### config.mk
export PLATFORM = asap7
export DESIGN_NAME = lc3_operand_stage
export DESIGN_NICKNAME = d
export VERILOG_FILES = /design/src/rtl/lc3_alu_pkg.sv /design/src/rtl/lc3_regfile.sv /design/src/rtl/lc3_operand_stage.sv
export SDC_FILE = /design/constraint.sdc
export NUM_CORES = 1
export LEC_CHECK = 0
export ABC_AREA = 1
export BUFFER_PORTS_ARGS = -buffer_cell BUFx2_ASAP7_75t_R
export CORE_UTILIZATION = 60
export CORNER = BC
export DETAILED_ROUTE_END_ITERATION = 7
export GPL_TIMING_DRIVEN = 0
export MAX_ROUTING_LAYER = M5
export PLACE_DENSITY_LB_ADDON = 0.05
export SYNTH_ARGS = -nofsm -noshare
export SYNTH_HDL_FRONTEND = slang
export SYNTH_SLANG_ARGS = --single-unit
### constraint.sdc
# times in ps, capacitances in fF
create_clock -name Clk -period 620 [get_ports Clk]
set_clock_uncertainty 5 [all_clocks]
set_input_delay 62 -clock Clk [delete_from_list [all_inputs] [get_ports Clk]]
set_output_delay 62 -clock Clk [all_outputs]
set_load 5 [all_outputs]
### src/rtl/lc3_alu_pkg.sv
// Shared types and constants for the LC-3 operand stage: opcodes, ALU
// control encoding, register/word types and the imm5 sign extender.
package lc3_alu_pkg;

    localparam int DATA_W    = 16;
    localparam int NUM_REGS  = 8;
    localparam int REG_IDX_W = 3;

    localparam logic [3:0] OP_ADD = 4'b0001;
    localparam logic [3:0] OP_AND = 4'b0101;
    localparam logic [3:0] OP_NOT = 4'b1001;

    typedef enum logic [1:0] {
        ALU_ADD  = 2'b00,
        ALU_AND  = 2'b01,
        ALU_NOT  = 2'b10,
        ALU_PASS = 2'b11
    } alu_ctrl_e;

    typedef logic [REG_IDX_W-1:0] reg_idx_t;
    typedef logic [DATA_W-1:0]    word_t;

    // imm5 (-16..+15) widened to a full data word
    function automatic word_t sext_imm5(input logic [4:0] imm);
        return {{(DATA_W-5){imm[4]}}, imm};
    endfunction

endpackage

### src/rtl/lc3_regfile.sv
// 8x16 register file: two asynchronous read ports, one synchronous write
// port, synchronous active-high reset clearing every register (R0 included).
module lc3_regfile
    import lc3_alu_pkg::*;
(
    input  logic     clk,
    input  logic     reset,
    input  reg_idx_t rd_addr1,
    input  reg_idx_t rd_addr2,
    output word_t    rd_data1,
    output word_t    rd_data2,
    input  logic     wr_en,
    input  reg_idx_t wr_addr,
    input  word_t    wr_data
);

    word_t regs_q [NUM_REGS];
    word_t regs_d [NUM_REGS];

    // next-state: single write port, reset wins over a same-cycle write
    always_comb begin
        for (int i = 0; i < NUM_REGS; i++) begin
            regs_d[i] = regs_q[i];
        end
        if (reset) begin
            for (int i = 0; i < NUM_REGS; i++) begin
                regs_d[i] = '0;
            end
        end else if (wr_en) begin
            regs_d[wr_addr] = wr_data;
        end
    end

    // register array storage
    always_ff @(posedge clk) begin
        for (int i = 0; i < NUM_REGS; i++) begin
            regs_q[i] <= regs_d[i];
        end
    end

    assign rd_data1 = regs_q[rd_addr1];
    assign rd_data2 = regs_q[rd_addr2];

endmodule

### src/rtl/lc3_operand_stage.sv
// LC-3 decode/operand-fetch stage feeding the ALU. Decodes ADD/AND/NOT,
// reads operands from the register file (with write-read bypass) and holds a
// one-entry registered output for the ALU.
//
// Handshake: a word moves on any edge where valid && ready are both high.
// On the input side in_ready = !out_valid || out_ready, so a new
// instruction can be accepted in the same cycle the held one is taken,
// giving one instruction per cycle. While out_valid && !out_ready the held
// outputs stay stable, except that a register write to one of the held
// entry's register sources refreshes that operand with the written data.
module lc3_operand_stage
    import lc3_alu_pkg::*;
(
    input  logic        Clk,
    input  logic        Reset,
    input  logic        in_valid,
    output logic        in_ready,
    input  logic [15:0] IR,
    input  logic        wb_en,
    input  logic [2:0]  wb_dr,
    input  logic [15:0] wb_data,
    output logic        out_valid,
    input  logic        out_ready,
    output logic [15:0] SR1,
    output logic [15:0] SR2,
    output logic [1:0]  ALUControl,
    output logic [2:0]  DR,
    output logic        illegal_op
);

    // held output entry
    logic      out_valid_q, out_valid_d;
    word_t     sr1_q, sr1_d;
    word_t     sr2_q, sr2_d;
    alu_ctrl_e alu_q, alu_d;
    reg_idx_t  dr_q, dr_d;
    logic      illegal_q, illegal_d;
    // source bookkeeping for the held-entry refresh
    reg_idx_t  src1_q, src1_d;
    reg_idx_t  src2_q, src2_d;
    logic      src2_reg_q, src2_reg_d;

    // decode signals
    logic [3:0] opcode;
    reg_idx_t   ir_src1;
    reg_idx_t   ir_src2;
    logic       ir_imm;
    logic       is_add;
    logic       is_and;
    logic       is_not;
    logic       is_alu;
    logic       accept;
    logic       transfer;
    logic       hold;

    word_t rf_rd1;
    word_t rf_rd2;
    word_t op1;
    word_t op2;

    lc3_regfile u_regfile (
        .clk      (Clk),
        .reset    (Reset),
        .rd_addr1 (ir_src1),
        .rd_addr2 (ir_src2),
        .rd_data1 (rf_rd1),
        .rd_data2 (rf_rd2),
        .wr_en    (wb_en),
        .wr_addr  (wb_dr),
        .wr_data  (wb_data)
    );

    assign opcode  = IR[15:12];
    assign ir_src1 = IR[8:6];
    assign ir_src2 = IR[2:0];
    assign ir_imm  = IR[5];
    assign is_add  = (opcode == OP_ADD);
    assign is_and  = (opcode == OP_AND);
    assign is_not  = (opcode == OP_NOT);
    assign is_alu  = is_add || is_and || is_not;

    assign in_ready = !out_valid_q || out_ready;
    assign accept   = in_valid && in_ready;
    assign transfer = out_valid_q && out_ready;
    assign hold     = out_valid_q && !out_ready;

    // operand read with bypass of a same-cycle register write
    always_comb begin
        op1 = rf_rd1;
        op2 = rf_rd2;
        if (wb_en && (wb_dr == ir_src1)) begin
            op1 = wb_data;
        end
        if (wb_en && (wb_dr == ir_src2)) begin
            op2 = wb_data;
        end
    end

    // next-state for the output entry: accept/decode, drain, or hold+refresh
    always_comb begin
        out_valid_d = out_valid_q;
        sr1_d       = sr1_q;
        sr2_d       = sr2_q;
        alu_d       = alu_q;
        dr_d        = dr_q;
        illegal_d   = 1'b0;
        src1_d      = src1_q;
        src2_d      = src2_q;
        src2_reg_d  = src2_reg_q;

        if (accept) begin
            if (is_alu) begin
                out_valid_d = 1'b1;
                dr_d        = IR[11:9];
                src1_d      = ir_src1;
                src2_d      = ir_src2;
                sr1_d       = op1;
                if (is_not) begin
                    alu_d      = ALU_NOT;
                    sr2_d      = '0;
                    src2_reg_d = 1'b0;
                end else begin
                    alu_d      = is_add ? ALU_ADD : ALU_AND;
                    src2_reg_d = !ir_imm;
                    sr2_d      = ir_imm ? sext_imm5(IR[4:0]) : op2;
                end
            end else begin
                // non-ALU opcode: consumed, flagged, no output produced
                out_valid_d = 1'b0;
                illegal_d   = 1'b1;
            end
        end else if (transfer) begin
            out_valid_d = 1'b0;
        end else if (hold && wb_en) begin
            if (wb_dr == src1_q) begin
                sr1_d = wb_data;
            end
            if (src2_reg_q && (wb_dr == src2_q)) begin
                sr2_d = wb_data;
            end
        end

        if (Reset) begin
            out_valid_d = 1'b0;
            sr1_d       = '0;
            sr2_d       = '0;
            alu_d       = ALU_ADD;
            dr_d        = '0;
            illegal_d   = 1'b0;
            src1_d      = '0;
            src2_d      = '0;
            src2_reg_d  = 1'b0;
        end
    end

    // output entry registers
    always_ff @(posedge Clk) begin
        out_valid_q <= out_valid_d;
        sr1_q       <= sr1_d;
        sr2_q       <= sr2_d;
        alu_q       <= alu_d;
        dr_q        <= dr_d;
        illegal_q   <= illegal_d;
        src1_q      <= src1_d;
        src2_q      <= src2_d;
        src2_reg_q  <= src2_reg_d;
    end

    assign out_valid  = out_valid_q;
    assign SR1        = sr1_q;
    assign SR2        = sr2_q;
    assign ALUControl = alu_q;
    assign DR         = dr_q;
    assign illegal_op = illegal_q;

endmodule

After elaboration in Yosys (flattened, before gate mapping)
Memories as Yosys holds them, arrays and structs flattened.
Cells that the tools add are included.
{"block": "classes", "order_cmp": 2, "eq_ne": 9, "n_reduce_logical": 22, "n_mux": 26, "n_bitwise": 2}
{"cell": "$mux W128", "count": 2}
{"cell": "$mux W16", "count": 15}
{"cell": "$bwmux W128", "count": 1}
{"cell": "$demux W16 S3", "count": 1}
{"cell": "$eq A3 B3 Y1", "count": 4}
{"cell": "$logic_and A1 B1 Y1", "count": 8}
{"cell": "$reduce_and A4 Y1", "count": 2}
{"cell": "$reduce_bool A2 Y1", "count": 4}
{"cell": "$mux W1", "count": 6}
{"cell": "$eq A4 B1 Y1 const B", "count": 1}
{"cell": "$eq A4 B3 Y1 const B", "count": 1}
{"cell": "$eq A4 B4 Y1 const B", "count": 1}
{"cell": "$ge A4 B4 Y1 const B", "count": 1}
{"cell": "$lt A4 B1 Y1 const B", "count": 1}
{"cell": "$ne A2 B2 Y1 const B", "count": 2}
{"cell": "$not A3 Y4", "count": 1}
{"cell": "$logic_not A1 Y1", "count": 3}
{"cell": "$logic_or A1 B1 Y1", "count": 3}
{"cell": "$mux W2", "count": 1}
{"cell": "$reduce_and A2 Y1", "count": 1}
{"cell": "$reduce_or A2 Y1", "count": 1}
{"cell": "$not A1 Y1", "count": 1}
{"block": "word_totals", "input_bits": 40, "mem_count": 1, "register_bits": 46, "wordCells": 71, "ram_bits": 128, "out_inout_bits": 40}
{"memory": "u_regfile.regs_q", "words": 8, "width": 16, "read_ports": 10, "rd_clocked_by_memory_dff": 0, "write_ports": 8, "line": "lc3_regfile.sv:17", "rtl": "word_t regs_q [NUM_REGS];"}

Longest topological paths before layout
Gate-level depths: netlist (run 1).
{"block": "depth", "depth_word": 8, "ltp_mapped": 11, "ltp_nobuf": 9}

Cells and area by module
From an unflattened synthesis (run 1), not the netlist that was laid out.
{"block": "unflattened", "hier_cells": 1604, "area_unflattened_um2": 187.222}
{"module": "lc3_regfile", "cells_each": 1212, "instances": 1, "area_per_inst_um2": 138.977, "seq_area_each_um2": 37.325}
{"module": "lc3_operand_stage", "cells_each": 392, "instances": 1, "area_per_inst_um2": 48.245, "seq_area_each_um2": 13.414}

Worst setup path before layout (run 1)
Ideal clock, no wire load.
{"block": "synth_timing", "kind": "input to register", "from": "input port wb_dr[1]", "to": "register sr2_q[9] (netlist: SR2[9])", "setup_slack_ps": 395.6, "path_buffers": 2, "required_time_ps": 600.1, "setup_time_ps": 14.9, "t_arrival_ps": 204.5, "path_stages": 10, "cell_sequence": "BUFx3 > XNOR2x2 > NAND2x1 > NOR2x1 > INVx1 > BUFx3 > OAI21x1 > OAI21x1 > NAND2x1 > AOI21x1"}
{"block": "synth_via", "elab_chain_len": 7, "elab_cells_between_ends": 11, "cone_classes": "eq/ne: 2; mux: 5; reduce/logical: 4"}
{"item": "start: declaration", "line": "lc3_operand_stage.sv:20", "rtl": "input logic [2:0] wb_dr,"}
{"item": "$eq A3 B3 Y1", "line": "lc3_operand_stage.sv:94", "rtl": "if (wb_en && (wb_dr == ir_src2)) begin"}
{"item": "$logic_and A1 B1 Y1", "line": "lc3_operand_stage.sv:94"}
{"item": "$mux W16", "line": "lc3_operand_stage.sv:94"}
{"item": "$mux W16", "line": "lc3_operand_stage.sv:125", "rtl": "sr2_d = ir_imm ? sext_imm5(IR[4:0]) : op2;"}
{"item": "$mux W16", "line": "lc3_operand_stage.sv:118", "rtl": "if (is_not) begin"}
{"item": "$mux W16", "line": "lc3_operand_stage.sv:112", "rtl": "if (is_alu) begin"}
{"item": "$mux W16", "line": "lc3_operand_stage.sv:111", "rtl": "if (accept) begin"}
{"item": "end signal: assignment", "line": "lc3_operand_stage.sv:160", "rtl": "sr2_q <= sr2_d;"}
{"item": "end: declaration", "line": "lc3_operand_stage.sv:34", "rtl": "word_t sr2_q, sr2_d;"}
Several ways; a longest one is shown, not always the timed one. The select of a mux whose other input is x is not followed.
A chain may end at the register's enable or synchronous reset.

Worst setup path in the final report (run 1)
{"block": "layout_timing", "from": "register out_valid_q (netlist: out_valid)", "to": "output port in_ready"}
{"block": "layout_via", "elab_chain_len": 2}
{"item": "start: declaration", "line": "lc3_operand_stage.sv:32", "rtl": "logic out_valid_q, out_valid_d;"}
{"item": "start signal: assignment", "line": "lc3_operand_stage.sv:158", "rtl": "out_valid_q <= out_valid_d;"}
{"item": "$logic_not A1 Y1", "line": "lc3_operand_stage.sv:82", "rtl": "assign in_ready = !out_valid_q || out_ready;"}
{"item": "$logic_or A1 B1 Y1", "line": "lc3_operand_stage.sv:82"}
{"item": "end: declaration", "line": "lc3_operand_stage.sv:17", "rtl": "output logic in_ready,"}
Every way passes these cells.

==> key figures, run 1 <==
Outcome
  – Outcome: completed

Placement
  – HPWL after detailed placement: 3.23 mm
  – Pre-CTS setup slack: 361 ps
  – Final weighted congestion in routability-driven placement: 0.692
  – Number of buffers added on ports: 70
  – Post-placement cell count: 1,496
  – Cell Area, Placed: 170 sq um

Routing
  – Number of vias after detailed routing: 12,526
  – DRC: 0
  – Final ANT Viol Nets: 0
  – Drt wl/cell: 2.87 um
  – Post-detailed-routing wire length: 4.38 mm
  – Number of design-rule violations left by the first detailed-router iteration: 224
  – Vias/cell: between 8 and 9
  – DRT Pass-1 Iters: 4

Setup path
  – Endpoint of the worst register-to-register path: SR1[0]
  – Worst-path fanout max: 3
  – CP Data Required Time: 553 ps
  – Number of cells on the worst reg-to-reg path: 9
  – Type of the worst setup path: reg2out
  – Arrival time reported for the critical path endpoint: 155 ps
  – Critical path startpoint category: flip-flop
  – Origin of the critical flop-to-flop path: out_valid
  – Critical Path End Type: output pin
  – Register-to-register setup slack: 399 ps

CTS
  – CTS tree: done
  – Post-cts repair resize count: 0
  – Clock transition time at the flip-flop clock pins of the worst setup and hold paths: 15 ps
  – Buffer depth of the longest clock path: 2
  – Clock buffer count from CTS: 17
  – CTS sink count: 174
  – Cts-stage hold buffer count: 0
  – Insertion delay of the later-clocked pin in the worst-skew pair: 66 ps
  – Number of buffers inserted by post-CTS setup repair: 0
  – Total number of H-tree levels: 4
  – Cell at the root of the clock tree: BUFx4

Global routing
  – Total congestion overflow after global routing: 0
  – Vias in the first global route: 10,963
  – Wire length of the first global-routing pass: 6.48 mm
  – Global routing usage summed across all routing layers: 0.203
  – Maximum number of pins on one net before global-route repair: 17

Timing
  – Actual slew at the worst max-slew pin: 71.3 ps
  – Highest attainable clock frequency: 4.51 GHz
  – Number of slew-limit violations in the final report: 0
  – Sum of negative setup slack: 0 ps
  – Number of failing setup endpoints in the final timing report: 0
  – Max-Slew Margin vs Limit: 0.777
  – Total count of hold-check failures in the final report: 0
  – Final critical-path required period: 222 ps
  – Setup ws final: 398 ps
  – Final worst-path cycle share: 0.358
  – RSZ-0062 raised after global routing: false
  – WHS: 5.62 ps

Cells and area
  – Layout cell share with drive strength beyond 1: 0.356
  – Multi-input combinational cell area: 97.0 sq um
  – Synthesis-to-layout area growth: 9.48%
  – Ant diodes: 0
  – Count of placed standard cells in the final layout, fillers left out: between 1,500 and 2,000
  – Number of fill cells: 1,505
  – Net count, final: 1,435
  – Sequential cell area: 50.7 sq um
  – Final instance area: roughly 180 sq um
  – Final design utilization: 0.666

Floorplan
  – Die outline area: 338 sq um
  – Die Y-Extent: 18.4 um
  – Starting density of the core: 0.609
  – Row Count: 60
  – Core area: 265 sq um
  – Die Wd: 18.4 um
  – I/O pin count: 80

Power
  – Overall power after layout: around 1.1 mW
  – Lkg Pwr: 104 nW
  – Highest ir drop seen on vdd: 2.58 mV
  – Power per standard cell area: 6390 nW/um^2

Yosys
  – Syn Std Cell Area: about 160 sq um
  – Syn Nets: ~1,300
  – Cells after synthesis: about 1,300
  – Register area share after synthesis: 0.315
  – Synthesized area divided by synthesized cell count: 0.124 sq um
  – Post-synthesis sequential element count: 174
  – Yosys warning count: 1
  – Commonest register cell after synthesis: DFFHQNx1
  – Fraction of registers with async set or reset after synthesis: 0
  – Number of distinct library cell variants in the gate-level netlist after synthesis: 25

Min path
  – Instance count along the most critical hold path: 2
  – Type of the most critical hold path: in2reg
  – Sink of the worst hold path: DR[2]
  – Start point of the worst min-delay path: IR[11]

Flow run
  – Maximum Capacitance Violations: 0
state kept, by name (all words and copies together) (netlist names):
| register | cells |
|---|---|
| illegal_op | 1 |
| SR2 | 16 |
| src2_reg_q | 1 |
| out_valid | 1 |
| u_regfile.regs_q | 128 |
| SR1 | 16 |
| src1_q | 3 |
| src2_q | 3 |
| DR | 3 |
| ALUControl | 2 |
Yosys cell counts, types with 9 or more instances:
cell      number  share of area
AO21x1        53          0.029
OA21x2        61          0.039
BUFx3         16         0.0087
AOI21x1       70          0.051
AND2x2        29          0.016
AOI211x1       9         0.0098
DFFHQNx1     174           0.31
NAND2x1      158          0.086
NOR2x1       137          0.074
INVx1         67          0.018
OA211x2      129          0.093
BUFx2        110          0.050
OR2x2         32          0.017
NOR3x1        13          0.013
OAI21x1      223           0.16
critical path: stages (launching register included):
cell and delay [ps]:
DFFHQNx1 44, NOR2x1 17, INVx1 8, BUFx2 20
metal layers:
metal | wire (um) | GRT usage | share of wire | up-vias
M1 | - | - | - | 4604
M2 | 1590 | 0.373 | 0.36 | 6894
M3 | 2100 | 0.312 | 0.48 | 949
M4 | 584 | 0.0434 | 0.13 | 79
M5 | 103 | 0.0304 | 0.024 | 0
M6 | 0 | - | 0 | 0
M7 | 0 | - | 0 | -
cell usage in the layout (no fill, tap or decap), types with 53 or more instances in the layout:
cell type  netlist  layout
OA21x2          61      61
NOR2x1         137     137
BUFx2          110     182
OAI21x1        223     223
INVx1           67      67
NAND2x1        158     158
AOI21x1         70      70
OA211x2        129     129
AO21x1          53      53
DFFHQNx1       174     174
logic make-up (layout without fill, tap and decap cells):
kind of cell,count (synthesis),in the layout,share of synthesized area
and+or+nand+nor,376,376,0.211
AOI/OAI and AO/OA,545,545,0.382
DFF,174,174,0.315
buffers and inverters,203,305,0.0839
xor gates and xnor gates,8,8,0.00795
worst max path at each step:
stage	start	end	slack [ps]
after floorplan	wb_dr[1]	SR2[9]	396
after global placement	IR[1]	SR2[10]	362
after detailed placement	IR[1]	SR2[10]	361
after CTS	out_valid	in_ready	398
after global routing	out_valid	SR1[0]	392
final	out_valid	in_ready	398
power breakdown:
group | total (mW) | leakage [nW] | switching (mW) | internal (mW)
sequential | 0.465 | 28.5 | 0.0164 | 0.448
clock | 0.421 | 5.49 | 0.187 | 0.234
combinational | 0.243 | 70.0 | 0.149 | 0.0933
layout make-up:
cell class	instances	share of cell area
multi-input cells	929	0.549
flip-flops and latches	174	0.287
plain buffers	131	0.0581
repair buffers	70	0.0289
clock buffers	22	0.0273
well taps	120	0.0198
inverters	72	0.0185
clock inverters	10	0.0106
(Power assumes the default switching activity.)
==> run 2, diff against run 1 <==
- clock period: 620 -> 210 ps (I/O delays scaled with it)
==> run 2 against run 1 <==
Utilization up 2.0 points; first-iteration DRC count down 7.1%; sequential power rose to 2.9 times the previous value; clock power rose to 2.9 times the previous value; worst setup slack worse by 390 ps; non-clock buffer count up 71; critical path type is now reg2reg; hold slack worse by 4.4 ps; clock-buffer cell count unchanged; critical path depth up 6.
==> key figures, run 2 (synthesis gave the netlist of run 1 again) <==
Outcome
  – Outcome: completed

Timing
  – RSZ-0062 raised after global routing: false
  – Final worst-path cycle share: 0.975
  – Final critical-path required period: 205 ps
  – Number of failing setup endpoints in the final timing report: 0
  – WHS: about 1.2 ps
  – Setup ws final: 5.31 ps
  – Sum of negative setup slack: 0 ps
  – Max-Slew Margin vs Limit: 0.775
  – Actual slew at the worst max-slew pin: 72.2 ps
  – Total count of hold-check failures in the final report: 0
  – Highest attainable clock frequency: around 5 GHz
  – Number of slew-limit violations in the final report: 0

Routing
  – M2 wire length: 1.61 mm
  – DRC: 0
  – Final ANT Viol Nets: 0
  – DRT Pass-1 Iters: 4
  – Number of vias after detailed routing: between 10,000 and 15,000
  – Number of design-rule violations left by the first detailed-router iteration: 208
  – Vias/cell: 8.04
  – M4 wire length: 604 um
  – Routed wire length on M3: about 2.1 mm
  – Drt wl/cell: 2.79 um
  – Post-detailed-routing wire length: 4.46 mm

Floorplan
  – Core area: 265 sq um
  – Die Y-Extent: 18.4 um
  – Die outline area: 338 sq um
  – Starting density of the core: 0.609
  – Row Count: 60
  – I/O pin count: 80
  – Die Wd: around 18 um

Global routing
  – M2 GRT Util: 0.383
  – Total congestion overflow after global routing: 0
  – Global routing usage summed across all routing layers: 0.206
  – Maximum number of pins on one net before global-route repair: 17
  – Global routing M3 resource utilization: 0.318
  – Vias in the first global route: between 10,000 and 15,000
  – M4 Use GR: 0.0417
  – Wire length of the first global-routing pass: 6.61 mm
  – Most Used Layer, Global Route: M2

Cells and area
  – Net count, final: 1,506
  – Synthesis-to-layout area growth: 12.7%
  – Layout cell share with drive strength beyond 1: 0.387
  – Leading cell types in the layout, fill and taps excluded: BUFx2 (249), OAI21x1 (223), DFFHQNx1 (174)
  – Register with the most flip-flops: u_regfile.regs_q
  – Count of placed standard cells in the final layout, fillers left out: 1,599
  – Ant diodes: 0
  – Final design utilization: 0.686
  – Max FFs per register: 128
  – Most frequent standard cell in the layout excluding fill and tap cells: BUFx2
  – Final instance area: 182 sq um

Placement
  – Number of buffers added on ports: 70
  – Pre-CTS setup slack: -7.90 ps
  – HPWL after detailed placement: 3.23 mm
  – Final weighted congestion in routability-driven placement: 0.692
  – Post-placement cell count: 1,496
  – Cell Area, Placed: 170 sq um

CTS
  – Clock transition time at the flip-flop clock pins of the worst setup and hold paths: roughly 16 ps
  – Clock buffer count from CTS: 17
  – Buffer depth of the longest clock path: 2
  – CTS sink count: 174
  – Insertion delay of the later-clocked pin in the worst-skew pair: 66 ps
  – Cell at the root of the clock tree: BUFx4
  – CTS tree: done
  – Total number of H-tree levels: 4

Setup path
  – Worst-path fanout max: 10
  – CP Data Required Time: roughly 260 ps
  – Arrival time reported for the critical path endpoint: 252 ps
  – Critical Path End Type: flip-flop
  – Type of the worst setup path: reg2reg
  – Critical path startpoint category: flip-flop

Power
  – Highest ir drop seen on vdd: 7.71 mV
  – Lkg Pwr: about 110 nW
  – Power per standard cell area: 18,500 nW/um^2
  – Overall power after layout: 3.36 mW

Min path
  – Type of the most critical hold path: in2reg

Flow run
  – Maximum Capacitance Violations: 0
-- run 2: cell types whose count changed in the layout (fill, tap and decap cells not counted), sizes merged --
cell and delta:
BUF +71
-- run 2: path summary, 6_finish.rpt --
check	from	end	slack (ps)	cells past startpoint
setup reg to reg	out_valid	SR1[0]	5	9
hold reg to reg	src1_q[0]	src1_q[0]	34	1
setup / recovery	out_valid	SR1[0]	5	9
hold / removal	IR[10]	DR[1]	1	5
-- run 2: layout make-up --
| cell class | count | area [sq um] |
|---|---|---|
| multi-input cells | 929 | 97.0 |
| fillers | 1473 | 83.2 |
| flip-flops and latches | 174 | 50.7 |
| repair buffers | 141 | 10.3 |
| plain buffers | 131 | 10.3 |
| clock buffers | 22 | 4.83 |
| well taps | 120 | 3.50 |
| inverters | 72 | 3.27 |
| clock inverters | 10 | 1.87 |
-- run 2: what timing repair did --
item / 4_1_cts / 5_1_grt
gates resized for setup: 0 / 1
hold endpoints to repair: 58 / 1
pin swaps: 0 / 1
cloned: 0 / 0
hold buffers: 67 / 1
endpoints found under the setup margin: 24 / 7
setup buffers: 2 / 1
-- run 2: per-layer routing --
layer | share of wire | vias to the layer above
M1 | - | 4746
M2 | 0.36 | 7040
M3 | 0.48 | 988
M4 | 0.14 | 89
M5 | 0.021 | 0
M6 | 0 | 0
M7 | 0 | -
-- run 2: power breakdown --
group	switching, mW	leakage [nW]	total (mW)	internal (mW)
clock network	0.553	5.49	1.24	0.689
logic	0.450	73.4	0.751	0.300
registers	0.0483	28.5	1.37	1.32
total	1.05	107	3.36	2.31
-- run 2: critical path: stages, from the launching register on --
cell	delay [ps]
DFFHQNx1	44
OA21x2	28
INVx3	13
NOR2x2	14
NOR2x2	14
AOI21x1	14
BUFx6f	19
BUFx12f	17
OAI21x1	10
AOI21x1	9
==> run 3, diff against run 2 <==
- CORE_UTILIZATION: 60 -> 50
- clock period: 210 -> 221 ps (I/O delays scaled with it)
==> run 3 against run 2 <==
Cell area increased by 0.85%; first-iteration DRC count increased by 2.9%; wire length increased by 5.9%; critical endpoint is now SR1[4]; hold slack improved by 2.6 ps; worst setup slack improved by 9.8 ps; clock power increased by 15%; die area increased by 18%; largest power group is now clock; sequential power decreased by 5%; critical path depth unchanged.
==> key figures, run 3 (synthesis gave the netlist of run 1 again) <==
Setup path
  – CP Data Required Time: 268 ps
  – Worst-path fanout max: 10
  – Crit path cell chain: OA21x2 > INVx3 > NOR2x2 > NOR2x2 > AOI21x1 > BUFx6f > BUFx12f > OAI21x1 > AOI21x1
  – Critical Path End Type: flip-flop
  – Arrival time reported for the critical path endpoint: roughly 250 ps
  – Delay of the slowest cell on the worst path: approximately 43 ps
  – Critical path startpoint category: flip-flop
  – Type of the worst setup path: reg2reg
  – Cell with the largest stage delay on the worst path: DFFHQNx1

Global routing
  – Vias in the first global route: 11,094
  – Total congestion overflow after global routing: 0
  – Maximum number of pins on one net before global-route repair: 17
  – Wire length of the first global-routing pass: 6.85 mm
  – Global routing usage summed across all routing layers: 0.186

Routing
  – Post-detailed-routing wire length: 4.72 mm
  – Number of design-rule violations left by the first detailed-router iteration: 214
  – Final ANT Viol Nets: 0
  – DRC: 0
  – Number of vias after detailed routing: between 10,000 and 15,000
  – DRT Pass-1 Iters: 4
  – Vias/cell: about 8
  – Drt wl/cell: 2.92 um

CTS
  – Cell at the root of the clock tree: BUFx4
  – Clock transition time at the flip-flop clock pins of the worst setup and hold paths: roughly 14 ps
  – CTS sink count: 174
  – Buffer depth of the longest clock path: 2
  – CTS tree: done
  – Total number of H-tree levels: 4
  – Clock buffer count from CTS: 17
  – Insertion delay of the later-clocked pin in the worst-skew pair: 66 ps

Timing
  – Actual slew at the worst max-slew pin: 72.4 ps
  – Highest attainable clock frequency: roughly 4.9 GHz
  – Number of failing setup endpoints in the final timing report: 0
  – Sum of negative setup slack: 0 ps
  – Final worst-path cycle share: 0.932
  – Total count of hold-check failures in the final report: 0
  – RSZ-0062 raised after global routing: false
  – Final critical-path required period: 206 ps
  – Max-Slew Margin vs Limit: 0.774
  – Number of slew-limit violations in the final report: 0

Cells and area
  – Most frequent standard cell in the layout excluding fill and tap cells: BUFx2
  – Max FFs per register: roughly 130
  – Net count, final: around 1,500
  – Synthesis-to-layout area growth: 13.7%
  – Ant diodes: 0
  – Layout cell share with drive strength beyond 1: 0.389
  – Register with the most flip-flops: u_regfile.regs_q
  – Leading cell types in the layout, fill and taps excluded: BUFx2 (252), OAI21x1 (223), DFFHQNx1 (174)
  – Final design utilization: 0.574
  – Number of fill cells: 1,780

Flow run
  – Maximum Capacitance Violations: 0

Floorplan
  – Die Y-Extent: about 20 um
  – Core area: between 300 and 400 sq um
  – Die outline area: 398 sq um
  – Row Count: 66
  – I/O pin count: 80
  – Starting density of the core: 0.505
  – Die Wd: 20.0 um

Power
  – Internal Dissipation: 2.47 mW
  – Clock Power Share: 0.414
  – Lkg Pwr: 109 nW
  – Switching part of the total: 0.285
  – Power per standard cell area: around 19,000 nW/um^2
  – Fraction of power consumed by sequential logic: 0.378
  – Highest ir drop seen on vdd: between 8 and 9 mV
  – Power spent charging and discharging nets: 0.984 mW
  – Proportion of power drawn by combinational gates: 0.208

Placement
  – HPWL after detailed placement: 3.41 mm
  – Number of buffers added on ports: 70
  – Final weighted congestion in routability-driven placement: around 0.71

Min path
  – Type of the most critical hold path: in2reg

Outcome
  – Outcome: completed
-- run 3: timing repair --
action	in CTS	in global routing
hold buffers	71	0
resized for setup	0	0
setup buffers	0	6
setup endpoints to repair	0	20
endpoints found under the hold margin	80	0
-- run 3: critical path, delay by kind of cell (launching register included) --
kind | cells | cell delay, ps
AOI/OAI and AO/OA | 4 | 62
buffers and inverters | 3 | 49
DFF | 1 | 43
and+or+nand+nor | 2 | 28
-- run 3: final cells by class --
| cell class | count | area [sq um] | share of cell area |
|---|---|---|---|
| Inverter | 72 | 3.27 | 0.0178 |
| Sequential cell | 174 | 50.7 | 0.277 |
| Clock inverter | 4 | 0.394 | 0.00215 |
| Clock buffer | 28 | 6.97 | 0.0380 |
| Tap cell | 132 | 3.85 | 0.0210 |
| Buffer | 131 | 10.3 | 0.0560 |
| Multi-Input combinational cell | 929 | 97.0 | 0.529 |
| Timing Repair Buffer | 147 | 10.9 | 0.0592 |
-- run 3: worst paths after layout --
kind                   from       endpoint  slack (ps)  cells after the start
setup reg to reg  out_valid         SR1[4]          15                      9
setup / recovery  out_valid         SR1[4]          15                      9
hold / removal       IR[13]  ALUControl[0]           4                      6
hold reg to reg   src1_q[2]      src1_q[2]          34                      1
-- run 3: metrics by stage --
| step | worst slack [ps] | hold slack [ps] | area [sq um] | cells | power, mW |
|---|---|---|---|---|---|
| after floorplan | 18.5 | 22.7 | 161 | 1306 | 1.89 |
| after global placement | 0.751 | 33.3 | 170 | 1508 | 2.02 |
| after detailed placement | 2.00 | 33.5 | 170 | 1508 | 2.02 |
| after CTS | 2.05 | 0.0796 | 183 | 1611 | 3.44 |
| after global routing | 7.18 | 0.546 | 183 | 1617 | 3.51 |
| final | 15.1 | 3.81 | 183 | 1617 | 3.45 |
-- run 3: power by group through the flow --
stage,clock [mW],combinational [mW],sequential [mW]
global route,1.46,0.744,1.31
CTS,1.43,0.709,1.31
finish,1.43,0.719,1.30
global placement,0,0.676,1.34
detailed placement,0,0.679,1.34
floorplan,0,0.553,1.34
-- run 3: per-layer routing --
layer  vias to the layer above  GRT usage  wire length (um)
M3                         766      0.280              2230
M7                           -          -                 0
M2                        7097      0.350              1890
M4                          57     0.0389               512
M6                           0          -                 0
M5                           0     0.0264                83
M1                        4758          -                 -
